<file path="config.mk">
export PLATFORM = asap7
export DESIGN_NAME = load_store_unit
export DESIGN_NICKNAME = d
export VERILOG_FILES = /design/src/rtl/lsu_pkg.sv /design/src/rtl/lsu_extend.sv /design/src/rtl/load_store_unit.sv
export SDC_FILE = /design/constraint.sdc
export NUM_CORES = 1
export LEC_CHECK = 0
export ABC_AREA = 1
export BUFFER_PORTS_ARGS = -buffer_cell BUFx2_ASAP7_75t_R
export CAP_MARGIN = 20
export CORE_MARGIN = 0.5
export CORE_UTILIZATION = 39
export CORNER = BC
export CTS_CLUSTER_SIZE = 25
export DETAILED_ROUTE_END_ITERATION = 10
export GPL_ROUTABILITY_DRIVEN = 0
export GPL_TIMING_DRIVEN = 0
export SYNTH_ARGS = -nofsm -noshare
export SYNTH_HDL_FRONTEND = slang
export SYNTH_SLANG_ARGS = --single-unit
</file>
<file path="constraint.sdc">
# times in ps, capacitances in fF
create_clock -name clk -period 550 [get_ports clk]
set_clock_uncertainty 10 [all_clocks]
set_input_delay 82.5 -clock clk [delete_from_list [all_inputs] [get_ports clk]]
set_output_delay 82.5 -clock clk [all_outputs]
set_load 5 [all_outputs]
</file>
<file path="src/rtl/lsu_pkg.sv">
`default_nettype none
// ============================================================================
// Module      : lsu_pkg
// Description : Shared FSM state type, funct3 codes and access checks for the
//               load/store unit.
// Revision    : 1.0 - initial release
// ============================================================================
package lsu_pkg;

   typedef enum logic [2:0] {
      S_IDLE     = 3'd0,
      S_LOAD     = 3'd1,
      S_RMW_READ = 3'd2,
      S_WRITE    = 3'd3,
      S_RESP     = 3'd4
   } lsu_state_e;

   localparam logic [2:0] c_F3_B  = 3'b000;
   localparam logic [2:0] c_F3_H  = 3'b001;
   localparam logic [2:0] c_F3_W  = 3'b010;
   localparam logic [2:0] c_F3_BU = 3'b100;
   localparam logic [2:0] c_F3_HU = 3'b101;

   function automatic logic lsu_illegal(input logic we, input logic [2:0] funct3);
      logic legal;
      if (we)
         legal = (funct3 == c_F3_B) || (funct3 == c_F3_H) || (funct3 == c_F3_W);
      else
         legal = (funct3 == c_F3_B) || (funct3 == c_F3_H) || (funct3 == c_F3_W) ||
                 (funct3 == c_F3_BU) || (funct3 == c_F3_HU);
      return !legal;
   endfunction

   // funct3[1:0] encodes the access size for every legal code.
   function automatic logic lsu_misaligned(input logic [2:0] funct3, input logic [1:0] byte_off);
      return ((funct3[1:0] == 2'b01) && byte_off[0]) ||
             ((funct3[1:0] == 2'b10) && (byte_off != 2'b00));
   endfunction

endpackage
`default_nettype wire

</file>
<file path="src/rtl/lsu_extend.sv">
`default_nettype none
// ============================================================================
// Module      : lsu_extend
// Description : Lane select with sign/zero extension for loads, and byte or
//               halfword lane merge for sub-word stores.
// Revision    : 1.0 - initial release
// ============================================================================
module lsu_extend
   import lsu_pkg::*;
(
   input  logic [31:0] i_word,
   input  logic [1:0]  i_byte_off,
   input  logic [2:0]  i_funct3,
   input  logic [31:0] i_wdata,
   output logic [31:0] o_load_data,
   output logic [31:0] o_merged
);

   logic [7:0]  w_byte;
   logic [15:0] w_half;

   always_comb begin
      w_byte = i_word[7:0];
      case (i_byte_off)
         2'd0:    w_byte = i_word[7:0];
         2'd1:    w_byte = i_word[15:8];
         2'd2:    w_byte = i_word[23:16];
         default: w_byte = i_word[31:24];
      endcase
      w_half = i_byte_off[1] ? i_word[31:16] : i_word[15:0];
   end

   always_comb begin
      o_load_data = i_word;
      case (i_funct3)
         c_F3_B:  o_load_data = {{24{w_byte[7]}}, w_byte};
         c_F3_H:  o_load_data = {{16{w_half[15]}}, w_half};
         c_F3_BU: o_load_data = {24'h0, w_byte};
         c_F3_HU: o_load_data = {16'h0, w_half};
         default: o_load_data = i_word;
      endcase
   end

   always_comb begin
      o_merged = i_word;
      case (i_funct3)
         c_F3_B: begin
            case (i_byte_off)
               2'd0:    o_merged[7:0]   = i_wdata[7:0];
               2'd1:    o_merged[15:8]  = i_wdata[7:0];
               2'd2:    o_merged[23:16] = i_wdata[7:0];
               default: o_merged[31:24] = i_wdata[7:0];
            endcase
         end
         c_F3_H: begin
            if (i_byte_off[1])
               o_merged[31:16] = i_wdata[15:0];
            else
               o_merged[15:0]  = i_wdata[15:0];
         end
         default: o_merged = i_wdata;
      endcase
   end

endmodule
`default_nettype wire

</file>
<file path="src/rtl/load_store_unit.sv">
`default_nettype none
// ============================================================================
// Module      : load_store_unit
// Description : RV32 load/store unit on a word-addressed data memory with
//               read-modify-write for sub-word stores.
// Revision    : 1.0 - initial release
// ============================================================================
module load_store_unit
   import lsu_pkg::*;
(
   input  logic        clk,
   input  logic        rst_n,
   input  logic        req_valid,
   output logic        req_ready,
   input  logic        req_we,
   input  logic [2:0]  req_funct3,
   input  logic [31:0] req_addr,
   input  logic [31:0] req_wdata,
   output logic        resp_valid,
   output logic        resp_err,
   output logic [31:0] resp_rdata,
   output logic [31:0] mem_address,
   output logic [31:0] mem_write_data,
   output logic        mem_write_enable,
   input  logic [31:0] mem_read_data
);

   lsu_state_e  r_state;
   lsu_state_e  w_state_nxt;
   logic        r_we;
   logic [2:0]  r_funct3;
   logic [31:0] r_addr;
   logic [31:0] r_wdata;
   logic [31:0] r_merged;
   logic [31:0] r_rdata;
   logic        r_err;
   logic        w_accept;
   logic        w_bad;
   logic [31:0] w_load_data;
   logic [31:0] w_merged;

   lsu_extend u_extend (
      .i_word      (mem_read_data),
      .i_byte_off  (r_addr[1:0]),
      .i_funct3    (r_funct3),
      .i_wdata     (r_wdata),
      .o_load_data (w_load_data),
      .o_merged    (w_merged)
   );

   assign w_accept = req_valid && (r_state == S_IDLE);
   assign w_bad    = lsu_illegal(req_we, req_funct3) || lsu_misaligned(req_funct3, req_addr[1:0]);

   always_ff @(posedge clk or negedge rst_n) begin
      if (!rst_n)
         r_state <= S_IDLE;
      else
         r_state <= w_state_nxt;
   end

   always_comb begin
      w_state_nxt      = r_state;
      req_ready        = 1'b0;
      resp_valid       = 1'b0;
      resp_err         = 1'b0;
      resp_rdata       = 32'h0;
      mem_address      = {2'b00, r_addr[31:2]};
      mem_write_data   = 32'h0;
      mem_write_enable = 1'b0;
      case (r_state)
         S_IDLE: begin
            req_ready   = 1'b1;
            mem_address = 32'h0;
            if (req_valid) begin
               if (w_bad)
                  w_state_nxt = S_RESP;
               else if (!req_we)
                  w_state_nxt = S_LOAD;
               else if (req_funct3 == c_F3_W)
                  w_state_nxt = S_WRITE;
               else
                  w_state_nxt = S_RMW_READ;
            end
         end
         S_LOAD:     w_state_nxt = S_RESP;
         S_RMW_READ: w_state_nxt = S_WRITE;
         S_WRITE: begin
            mem_write_enable = r_we;
            mem_write_data   = r_merged;
            w_state_nxt      = S_RESP;
         end
         S_RESP: begin
            resp_valid  = 1'b1;
            resp_err    = r_err;
            resp_rdata  = r_rdata;
            w_state_nxt = S_IDLE;
         end
         default: w_state_nxt = S_IDLE;
      endcase
   end

   // r_merged starts as the raw store data so SW needs no read phase.
   always_ff @(posedge clk or negedge rst_n) begin
      if (!rst_n) begin
         r_we     <= 1'b0;
         r_funct3 <= 3'b000;
         r_addr   <= 32'h0;
         r_wdata  <= 32'h0;
         r_merged <= 32'h0;
         r_rdata  <= 32'h0;
         r_err    <= 1'b0;
      end else if (w_accept) begin
         r_we     <= req_we;
         r_funct3 <= req_funct3;
         r_addr   <= req_addr;
         r_wdata  <= req_wdata;
         r_merged <= req_wdata;
         r_rdata  <= 32'h0;
         r_err    <= w_bad;
      end else if (r_state == S_LOAD) begin
         r_rdata  <= w_load_data;
      end else if (r_state == S_RMW_READ) begin
         r_merged <= w_merged;
      end
   end

endmodule
`default_nettype wire

</file>
<file path="asap7_excerpts/config.mk">
# Excerpt of asap7/config.mk
# The design's config.mk overrides what is set with ?=.
export DONT_USE_CELLS          = *x1p*_ASAP7* *xp*_ASAP7*
export DONT_USE_CELLS          += SDF* ICG*
export PLACE_DENSITY ?= 0.60
export MIN_ROUTING_LAYER       ?= M2
export MIN_CLK_ROUTING_LAYER   ?= M4
export MAX_ROUTING_LAYER       ?= M7
</file>
<file path="asap7_excerpts/tech.lef">
# Excerpt of asap7/lef/asap7_tech_1x_201209.lef
LAYER M2
  TYPE ROUTING ;
  DIRECTION HORIZONTAL ;
  WIDTH 0.018 ;
  PITCH 0.045 0.036 ;
END M2
LAYER M3
  TYPE ROUTING ;
  DIRECTION VERTICAL ;
  PITCH 0.036 ;
  WIDTH 0.018 ;
END M3
LAYER M4
  TYPE ROUTING ;
  DIRECTION HORIZONTAL ;
  PITCH 0.048 ;
  WIDTH 0.024 ;
END M4
LAYER M5
  TYPE ROUTING ;
  DIRECTION VERTICAL ;
  PITCH 0.048 ;
  WIDTH 0.024 ;
END M5
LAYER M6
  TYPE ROUTING ;
  DIRECTION HORIZONTAL ;
  PITCH 0.064 ;
  WIDTH 0.032 ;
END M6
LAYER M7
  TYPE ROUTING ;
  DIRECTION VERTICAL ;
  PITCH 0.064 ;
  WIDTH 0.032 ;
  TYPE ROUTING ;
  DIRECTION VERTICAL ;
END M7
# Excerpt of asap7/lef/asap7sc7p5t_28_R_1x_220121a.lef
SITE asap7sc7p5t
  CLASS CORE ;
  SIZE 0.054 BY 0.270 ;
END asap7sc7p5t
</file>
<file path="asap7_excerpts/setRC.tcl">
# Excerpt of asap7/setRC.tcl
# kohm/um and fF/um, for estimates until the routed wires are extracted.
set_layer_rc -layer M2 -resistance 4.62311E-02 -capacitance 1.84542E-01
set_layer_rc -layer M3 -resistance 3.63251E-02 -capacitance 1.53955E-01
set_layer_rc -layer M4 -resistance 2.03083E-02 -capacitance 1.89434E-01
set_layer_rc -layer M5 -resistance 1.93005E-02 -capacitance 1.71593E-01
set_layer_rc -layer M6 -resistance 1.18619E-02 -capacitance 1.76146E-01
set_layer_rc -layer M7 -resistance 1.25311E-02 -capacitance 1.47030E-01
set_wire_rc -signal -resistance 3.23151E-02 -capacitance 1.73323E-01
set_wire_rc -clock -resistance 5.13971E-02 -capacitance 1.44549E-01
</file>
<file path="asap7_excerpts/cells.lib">
/* An excerpt, not the whole library; the values are those that the flow read. Cells: for some kinds
   of gate, the type with the most total area after synthesis. Some cells of the worst setup path
   after synthesis are included. Delay tables are given for some arcs of that path, cut to the rows
   and columns near its slews and loads. Further tables are examples, with their first few index
   points only. Units and nominal conditions, the same in each file, are given once. Everything else
   is left out. */
/* asap7/lib/NLDM/asap7sc7p5t_INVBUF_RVT_FF_nldm_220122.lib.gz */
library (asap7sc7p5t_INVBUF_RVT_FF_nldm_211120) {
  delay_model : table_lookup;
  capacitive_load_unit (1,ff);
  leakage_power_unit : "1pW";
  time_unit : "1ps";
  voltage_unit : "1V";
  nom_temperature : 0;
  nom_voltage : 0.77;
  operating_conditions (PVT_0P77V_0C) {
    process : 1;
    temperature : 0;
    voltage : 0.77;
  }
  lu_table_template (delay_template_7x7_x1) {
    variable_1 : input_net_transition;
    variable_2 : total_output_net_capacitance;
  }
  cell (BUFx2_ASAP7_75t_R) {
    area : 0.0729;
    pin (Y) {
      direction : output;
      function : "A";
      max_capacitance : 92.16;
      timing () {
        related_pin : "A";
        timing_sense : positive_unate;
        timing_type : combinational;
        cell_rise (delay_template_7x7_x1) {
          index_1 ("10, 20, 40, 80");
          index_2 ("2.88, 5.76, 11.52, 23.04");
          values ( \
            "16.6819, 20.7855, 28.5441, 43.7948", \
            "19.4002, 23.4934, 31.2509, 46.5124", \
            "23.184, 27.2907, 35.1222, 50.3904", \
            "28.1015, 32.3042, 40.0777, 55.4388" \
          );
        }
      }
    }
    pin (A) {
      direction : input;
      capacitance : 0.577042;
      rise_capacitance : 0.577042;
      fall_capacitance : 0.576706;
    }
  }
  cell (BUFx3_ASAP7_75t_R) {
    area : 0.08748;
    pin (Y) {
      direction : output;
      function : "A";
      max_capacitance : 92.16;
      timing () {
        related_pin : "A";
        timing_sense : positive_unate;
        timing_type : combinational;
        cell_rise (delay_template_7x7_x1) {
          index_1 ("5, 10");
          index_2 ("2.88, 5.76, 11.52, 23.04");
          values ( \
            "13.2707, 16.1685, 21.4832, 31.7658", \
            "14.7776, 17.6644, 22.9715, 33.2555" \
          );
        }
      }
    }
    pin (A) {
      direction : input;
      capacitance : 0.693513;
      rise_capacitance : 0.693366;
      fall_capacitance : 0.693513;
    }
  }
}
/* asap7/lib/NLDM/asap7sc7p5t_OA_RVT_FF_nldm_211120.lib.gz */
library (asap7sc7p5t_OA_RVT_FF_nldm_211120) {
  cell (OAI21x1_ASAP7_75t_R) {
    area : 0.11664;
    leakage_power () {
      value : 91.5746;
    }
    pin (Y) {
      direction : output;
      function : "(!A1 * !A2) + (!B)";
      max_capacitance : 46.08;
    }
    pin (A1) {
      direction : input;
      capacitance : 1.23921;
      rise_capacitance : 1.23921;
      fall_capacitance : 1.22492;
    }
    pin (A2) {
      direction : input;
      capacitance : 1.07892;
      rise_capacitance : 1.07761;
      fall_capacitance : 1.07892;
    }
    pin (B) {
      direction : input;
      capacitance : 1.37889;
      rise_capacitance : 1.37827;
      fall_capacitance : 1.37889;
    }
  }
}
/* asap7/lib/NLDM/asap7sc7p5t_SIMPLE_RVT_FF_nldm_211120.lib.gz */
library (asap7sc7p5t_SIMPLE_RVT_FF_nldm_250407) {
  lu_table_template (delay_template_7x7) {
    variable_1 : input_net_transition;
    variable_2 : total_output_net_capacitance;
  }
  cell (AND3x1_ASAP7_75t_R) {
    area : 0.08748;
    pin (Y) {
      direction : output;
      function : "(A * B * C)";
      max_capacitance : 46.08;
      timing () {
        related_pin : "B";
        timing_sense : positive_unate;
        timing_type : combinational;
        cell_rise (delay_template_7x7) {
          index_1 ("20, 40, 80");
          index_2 ("0.72, 1.44");
          values ( \
            "19.5793, 22.1907", \
            "22.2795, 24.9614", \
            "26.2325, 28.9676" \
          );
        }
      }
    }
    pin (A) {
      direction : input;
      capacitance : 0.653322;
      rise_capacitance : 0.652422;
      fall_capacitance : 0.653322;
    }
    pin (B) {
      direction : input;
      capacitance : 0.612447;
      rise_capacitance : 0.612447;
      fall_capacitance : 0.601276;
    }
    pin (C) {
      direction : input;
      capacitance : 0.645417;
      rise_capacitance : 0.645417;
      fall_capacitance : 0.633478;
    }
  }
  cell (NOR2x1_ASAP7_75t_R) {
    area : 0.08748;
    cell_leakage_power : 45.8729;
    leakage_power () {
      value : 45.8729;
    }
    pin (Y) {
      direction : output;
      function : "(!A * !B)";
      max_capacitance : 46.08;
      timing () {
        related_pin : "B";
        timing_sense : negative_unate;
        timing_type : combinational;
        cell_fall (delay_template_7x7) {
          index_1 ("20, 40, 80, 160");
          index_2 ("2.88, 5.76, 11.52");
          values ( \
            "15.6103, 22.5113, 35.9617", \
            "20.0074, 28.5541, 42.3803", \
            "25.8586, 37.1815, 54.4579", \
            "33.5791, 48.4299, 71.3225" \
          );
        }
      }
    }
    pin (A) {
      direction : input;
      capacitance : 1.08944;
      rise_capacitance : 1.05275;
      fall_capacitance : 1.08944;
    }
    pin (B) {
      direction : input;
      capacitance : 1.10419;
      rise_capacitance : 1.10419;
      fall_capacitance : 1.10223;
    }
  }
}
/* asap7/lib/NLDM/asap7sc7p5t_SEQ_RVT_FF_nldm_220123.lib */
library (asap7sc7p5t_SEQ_RVT_FF_nldm_220123) {
  lu_table_template (delay_template_7x7) {
    variable_1 : input_net_transition;
    variable_2 : total_output_net_capacitance;
  }
  power_lut_template (passive_power_template_7x1) {
    variable_1 : input_transition_time;
  }
  cell (DFFASRHQNx1_ASAP7_75t_R) {
    area : 0.37908;
    leakage_power () {
      value : 190.671;
    }
    pin (QN) {
      direction : output;
      function : "IQN";
      max_capacitance : 46.08;
      timing () {
        related_pin : "CLK";
        timing_sense : non_unate;
        timing_type : rising_edge;
        cell_rise (delay_template_7x7) {
          index_1 ("5, 10");
          index_2 ("2.88, 5.76, 11.52");
          values ( \
            "46.3054, 55.9834, 72.4464", \
            "47.8334, 57.5094, 74.0094" \
          );
        }
      }
    }
    pin (CLK) {
      direction : input;
      capacitance : 0.503152;
      rise_capacitance : 0.503152;
      fall_capacitance : 0.502958;
      internal_power () {
        when : "(!D * !RESETN * !SETN * !QN)";
        rise_power (passive_power_template_7x1) {
          index_1 ("5, 10, 20");
          values ( \
            "0.3345, 0.32966, 0.324972" \
          );
        }
      }
    }
    pin (D) {
      direction : input;
      capacitance : 0.623429;
      rise_capacitance : 0.623429;
      fall_capacitance : 0.620511;
    }
    pin (RESETN) {
      direction : input;
      capacitance : 0.802909;
      rise_capacitance : 0.802909;
      fall_capacitance : 0.800303;
    }
    pin (SETN) {
      direction : input;
      capacitance : 1.16446;
      rise_capacitance : 1.16211;
      fall_capacitance : 1.16446;
    }
    ff (IQN,IQNN) {
      clear : "!SETN";
      clocked_on : "CLK";
      next_state : "!D";
      preset : "!RESETN";
    }
  }
}
</file>
# Yosys cells after proc, flatten, opt, wreduce, memory -nomap -nowiden
# Cells that the tools add are included.
dict set report word_totals {
  reg_bits 136
  in_bits 103
  output_inout_bits 100
}
dict set report op_classes {
  eq_ne 17
  mux 28
  reduce_logical 20
}
# op count
set ops {}
lappend ops {{32-bit 2-to-1 mux} 7}
lappend ops {{32-bit case mux with 4 select lines} 1}
lappend ops {{32-bit case mux with 2 select lines} 1}
lappend ops {{16-bit 2-to-1 mux} 3}
lappend ops {{8-bit 2-to-1 mux} 4}
lappend ops {{30-bit 2-to-1 mux} 1}
lappend ops {{8-bit case mux with 3 select lines} 1}
lappend ops {{3-bit equality test, second input constant} 5}
lappend ops {{3-bit by 1-bit equality test with 1-bit output, second input constant} 3}
lappend ops {{3-bit by 2-bit equality test with 1-bit output, second input constant} 3}
lappend ops {{3-bit logical NOT} 3}
lappend ops {{3-bit case mux with 3 select lines} 1}
lappend ops {{1-bit logical OR} 6}
lappend ops {{1-bit 2-to-1 mux} 6}
lappend ops {{3-bit 2-to-1 mux} 2}
lappend ops {{2-bit nonzero test} 3}
lappend ops {{2-bit by 1-bit equality test with 1-bit output, second input constant} 2}
lappend ops {{2-bit equality test, second input constant} 2}
lappend ops {{2-bit inequality test, second input constant} 2}
lappend ops {{1-bit logical AND} 3}
lappend ops {{3-bit OR reduction} 1}
lappend ops {{2-bit logical NOT} 1}
lappend ops {{2-bit 2-to-1 mux} 1}
lappend ops {{2-bit AND reduction} 1}
lappend ops {{2 further kinds} 2}

# Longest topological paths before layout
dict set report depth {
  ltp_word 11
  mapped_depth 9
  mapped_depth_nobuf 7
}

# By module
# Synthesis repeated with hierarchy kept, for this count alone.
dict set report hier_totals {
  hier_cells 1118
  area_unflattened_um2 147.768
}
# mod n_inst cells_per_inst area_each_um2
set by_module_without_submodules {}
lappend by_module_without_submodules {load_store_unit 1 690 103.154}
lappend by_module_without_submodules {lsu_extend 1 428 44.615}

# Worst setup path after synthesis
# No wires, ideal clock.
dict set report synth_timing {
  path_type {register to output}
  startpoint {reg r_state[0]}
  endpoint {out mem_address[20]}
  arrival_time_ps 177.3
  required_ps 457.5
  slack_ps 280.2
  path_stages_with_launch 6
  path_buffers 3
  cell_sequence {DFFASRHQNx1 AND3x1 BUFx3 BUFx2 BUFx2 NOR2x1}
}
dict set report synth_between {
  elab_chain_len 2
}
# element line
set synth_lines {}
lappend synth_lines {{start: declaration} load_store_unit.sv:28} ;# lsu_state_e r_state;
lappend synth_lines {{start signal: assignment} load_store_unit.sv:58} ;# r_state <= w_state_nxt;
lappend synth_lines {{3-bit logical NOT} load_store_unit.sv:70} ;# case (r_state)
lappend synth_lines {{30-bit 2-to-1 mux} load_store_unit.sv:70}
lappend synth_lines {{end: declaration} load_store_unit.sv:22} ;# output logic [31:0] mem_address,
# Every way passes these cells.

# Final worst setup path
dict set report layout_timing {
  startpoint {reg r_state[0]}
  endpoint {out mem_address[7]}
}
# The elaborated chain is that of the path after synthesis.

# Use of the excerpt's cells after synthesis
# cell_type count total_area_um2
set synth_cells_by_type {}
lappend synth_cells_by_type {DFFASRHQNx1 136 51.555}
lappend synth_cells_by_type {NOR2x1 214 18.721}
lappend synth_cells_by_type {OAI21x1 108 12.597}
lappend synth_cells_by_type {AND3x1 64 5.599}
lappend synth_cells_by_type {BUFx2 64 4.666}
lappend synth_cells_by_type {BUFx3 12 1.050}
lappend synth_cells_by_type {{other types (23)} 549 50.578}
lappend synth_cells_by_type {total 1147 144.765}

# Slew, load and delay along the worst setup path after synthesis
# No wires, ideal clock.
dict set report synth_path_start {
  path_type {register to output}
  launch_clock_arrival_ps 0.0
}
# cell_type arc edge_in_out in_slew_ps fanout load_fF arc_delay_ps out_arrival_ps
set synth_arcs {}
lappend synth_arcs {DFFASRHQNx1 CLK->QN rise->rise 0.0 5 3.54 47.0 47.0}
lappend synth_arcs {AND3x1 B->Y rise->rise 31.2 1 0.69 21.0 68.0}
lappend synth_arcs {BUFx3 A->Y rise->rise 9.4 10 7.94 19.5 87.5}
lappend synth_arcs {BUFx2 A->Y rise->rise 18.9 10 7.40 25.4 112.9}
lappend synth_arcs {BUFx2 A->Y rise->rise 24.9 10 14.94 36.7 149.6}
lappend synth_arcs {NOR2x1 B->Y rise->fall 47.1 1 5.00 27.7 177.3}
dict set report synth_capture {
  arrival_time_ps 177.3
  required_ps 457.5
  slack_ps 280.2
}

==> flow_results.org <==
** Routing
- The pre-antenna-repair detailed-routing pass consisted of 4 iterations.
- After detailed routing, the average wire length per cell comes to 2.31 µm.
- Post-route DRC violation count :: 0
- Antenna viol nets, final :: 0
- After detailed routing, the number of vias per cell comes to about 6.9.
- Detailed routing inserted a total of between 10,000 and 15,000 vias.
- The routed design has approximately 3800 µm of wire.
- The detailed router finished its first iteration with roughly 240 violations.

** Cells and area
- Layout overhead on the synthesized area :: 21.8%
- Share of final-layout standard cells stronger than drive strength 1 :: between 20% and 30%
- Antenna fix cells :: 0
- Utilization of the core after routing :: 47.9%
- Fin nets :: 1,607
- Summing all non-filler instances in the final layout gives an area of about 180 µm².
- Number of inserted filler cells in the final layout :: 2,083

** Floorplan
- The die covers a little over 400 µm².
- Measured along the y axis, the die boundary spans 20.3 µm.
- Number of top-level pins :: about 200
- Effective utilization at floorplan :: approximately two fifths
- Measured along the x axis, the die boundary spans approximately 20 µm.
- Core region area :: 369 µm²
- The floorplan has slightly above 70 rows.

** Power
- Summed over all nets, the switching power comes to roughly 1.6 mW.
- Clock share of power :: 12.8%
- In this run, flip-flops and latches consume roughly 25% of the power.
- For this design the ratio of total power to cell area is between 15,000 and 20,000 mW/mm².
- Cell internal power was estimated by the tool at 1.56 mW.
- Fraction of power spent switching nets :: between 40% and 50%
- The design draws 3.13 mW.
- Leakage power :: slightly below 90 nW
- Of the total power, combinational logic draws between 60% and 70%.
- Across the VDD grid, the largest voltage drop is ~0.0045 V.

** Logic synthesis
- Post-synth ARST share :: 100%
- Total number of yosys warnings :: 1
- The commonest cells after synthesis are 214 x NOR2x1_ASAP7_75t_R, 136 x DFFASRHQNx1_ASAP7_75t_R, 112 x INVx1_ASAP7_75t_R, 108 x OAI21x1_ASAP7_75t_R, 99 x NAND2x1_ASAP7_75t_R.
- Mean Syn Cell Area :: ~0.13 µm²
- In this run, synthesis produced a sequential element count of roughly 140.
- Summing every instance area after synthesis gives 145 µm².
- The largest total area in the synthesized netlist belongs to DFFASRHQNx1_ASAP7_75t_R.
- Share of the yosys chip area belonging to registers :: between 30% and 40%
- Biggest area contributors in the synthesized netlist :: DFFASRHQNx1_ASAP7_75t_R 36%, NOR2x1_ASAP7_75t_R 13%, OAI21x1_ASAP7_75t_R 8.7%, AOI21x1_ASAP7_75t_R 6.5%, NAND2x1_ASAP7_75t_R 6.0%
- Portion of synthesized cell area occupied by the leading cell type :: 35.6%
- Distinct cell type count of the synthesized netlist :: 29
- For this run, the leading register cell type out of synthesis is DFFASRHQNx1_ASAP7_75t_R.
- Synthesis produced approximately 1,100 cells.
- By instance count, the leading cell after synthesis is NOR2x1_ASAP7_75t_R.

** Outcome
- The run finished with clean final reports.

** GRT
- Global-route wire length before repair :: approximately 5700 µm
- Global routing finished with a remaining overflow of 0.
- The layer flagged by global routing as most heavily used is M2.
- Global routing used roughly 3.2% of the available M4 tracks.
- M3 Usage GRT :: around 22%
- In the global route stage, M2 resource usage came out at 27.9%.
- Global routing used 11.4% of the available tracks.
- Largest net degree at the start of global routing :: 56
- The via count of the first global-routing pass is between 10,000 and 15,000.

** Clock network
- The H-tree generated during clock tree synthesis spans 4 levels.
- TritonCTS buffer count :: 17
- Clk slew on worst S/H paths :: about 14 ps
- Counting along the longest clock path gives a buffer depth of 2.
- TritonCTS built the clock tree.
- Once the clock tree was built, the setup fixing pass inserted 0 buffers.
- Clock sinks :: ~140
- Gates resized during post-CTS repair numbered 0.
- Hold-fix buffers at CTS :: 0
- The later pin in the worst-skew pair is clocked with a latency of approximately 65 ps.
- Clk root buf :: BUFx4_ASAP7_75t_R

** STA
- Measured against its own limit, the worst slew margin works out to between 60% and 70%.
- Hold is met by 19.2 ps.
- Setup total negative slack on the finished layout was measured at 0 ps.
- Final number of setup-violating endpoints :: 0
- Of the available clock period, the critical path in the final layout requires between 60% and 70%.
- The count of final max-slew check failures was 0.
- The count of final hold-check violations is 0.
- Setup repair after global routing left no endpoint under its margin.
- Maximum frequency from static timing analysis :: approximately 2800 MHz
- Final critical-path required period :: between 300 and 400 ps
- Transition time of the tightest slew-check pin :: between 100 and 150 ps

** Setup path
- The slowest stage of the critical path belongs to the cell DFFASRHQNx1_ASAP7_75t_R.
- Data on the critical path arrives at its endpoint at between 200 and 300 ps.
- STA classifies the critical path startpoint as a register.
- Chain of cells forming the critical path :: AND3x1 -> BUFx3 -> BUFx2 -> BUFx2 -> NOR2x1 -> BUFx2
- Critical path type :: reg -> out
- Counting stages on the worst path, the most repeated cell is BUFx2_ASAP7_75t_R.
- Buffering stage count on the worst path with inverters included :: 4
- The largest single stage delay on the critical path is between 50 and 60 ps.
- On the critical path the largest part of the delay comes from buffers and inverters.
- Req. time, crit path :: roughly 460 ps
- Counting buffers and inverters, the worst setup path is 6 cells deep.
- R2r worst-path depth :: 8
- Setup crit end kind :: primary output
- Worst-path maximum fanout :: 10

** Min path
- Hold Path Class :: in -> reg
- Hold-critical path depth :: 2

** Placed design
- During placement, the flow inserted port buffers numbering 200.
- After detailed placement, the total cell area comes to 170 µm².
- Summed over all nets, the half-perimeter wirelength after detailed placement is roughly 3100 µm.

** Job
- Max Cap Viol :: 0
-- power groups by stage --
stage | Combinational (mW) | Clock, mW | Sequential, mW
6_report | 1.96 | 0.400 | 0.768
5_1_grt | 2.04 | 0.415 | 0.778
4_1_cts | 1.96 | 0.403 | 0.768
3_5_place_dp | 1.95 | 0 | 0.774
3_3_place_gp | 1.94 | 0 | 0.778
2_1_floorplan | 1.66 | 0 | 0.755
-- kinds of logic (layout without fill, tap and decap cells) --
family                    count (synthesis)  after routing  share of synthesized area, %
AOI/OAI and AO/OA                       317            317                          25.2
xor gates and xnor gates                  1              1                         0.111
DFF                                     136            136                          35.6
other                                     2            138                        0.0604
and+or+nand+nor                         490            490                          30.8
buffers and inverters                   201            435                          8.29
-- through the flow --
step                cells  setup WS (ps)
CTS                  1659            195
detailed placement   1627            266
global route         1659            185
global placement     1625            265
floorplan            1283            280
finish               1659            198
-- sequential cells by signal, indices dropped and copies added, names as in the netlist --
name / cells
r_merged: 32
r_addr: 32
r_rdata: 32
r_wdata: 32
r_funct3: 3
r_state: 3
r_we: 1
r_err: 1
-- final timing paths --
check | slack [ps] | from | endpoint
worst max-delay path | 198 | r_state[0] | mem_address[7]
worst min-delay path | 19 | req_addr[9] | r_addr[9]
worst max register to register | 307 | r_state[0] | r_rdata[30]
worst min register to register | 30 | r_rdata[14] | r_rdata[14]
max in group asynchronous | 426 | rst_n | r_addr[4]
min in group asynchronous | 19 | rst_n | r_merged[10]
-- routing by layer --
layer  vias to the layer above  share of wire, %  routed length [µm]
M3                         672                47                1820
M4                         136               8.7                 332
M1                        4272                 -                   -
M5                           0               3.0                 115
M2                        6380                41                1570
M7                           -                 0                   0
M6                           0                 0                   0
-- placed cells by master (no fill, tap or decap), types with 7 or more instances in the layout --
cell type                instances
NOR3x1_ASAP7_75t_R              16
NOR2x1_ASAP7_75t_R             214
TIEHIx1_ASAP7_75t_R            136
OAI22x1_ASAP7_75t_R             17
BUFx2_ASAP7_75t_R              263
AND3x1_ASAP7_75t_R              64
AO21x1_ASAP7_75t_R              80
BUFx3_ASAP7_75t_R               13
AOI211x1_ASAP7_75t_R            19
BUFx10_ASAP7_75t_R              16
OAI21x1_ASAP7_75t_R            108
AOI21x1_ASAP7_75t_R             81
AND2x2_ASAP7_75t_R              87
NAND2x1_ASAP7_75t_R             99
AOI22x1_ASAP7_75t_R              7
INVx1_ASAP7_75t_R              112
DFFASRHQNx1_ASAP7_75t_R        136
-- layout make-up --
class	count	area (µm²)	share of cell area (%)
flip-flops and latches	136	51.6	29.2
clock inverters	12	2.26	1.28
plain buffers	85	6.85	3.89
clock buffers	20	4.01	2.27
tie cells	138	6.04	3.42
repair buffers	202	15.2	8.64
multi-input cells	808	81.1	46.0
inverters	116	5.15	2.92
well taps	142	4.14	2.35
No activity file was read; power rests on OpenSTA's default activity.
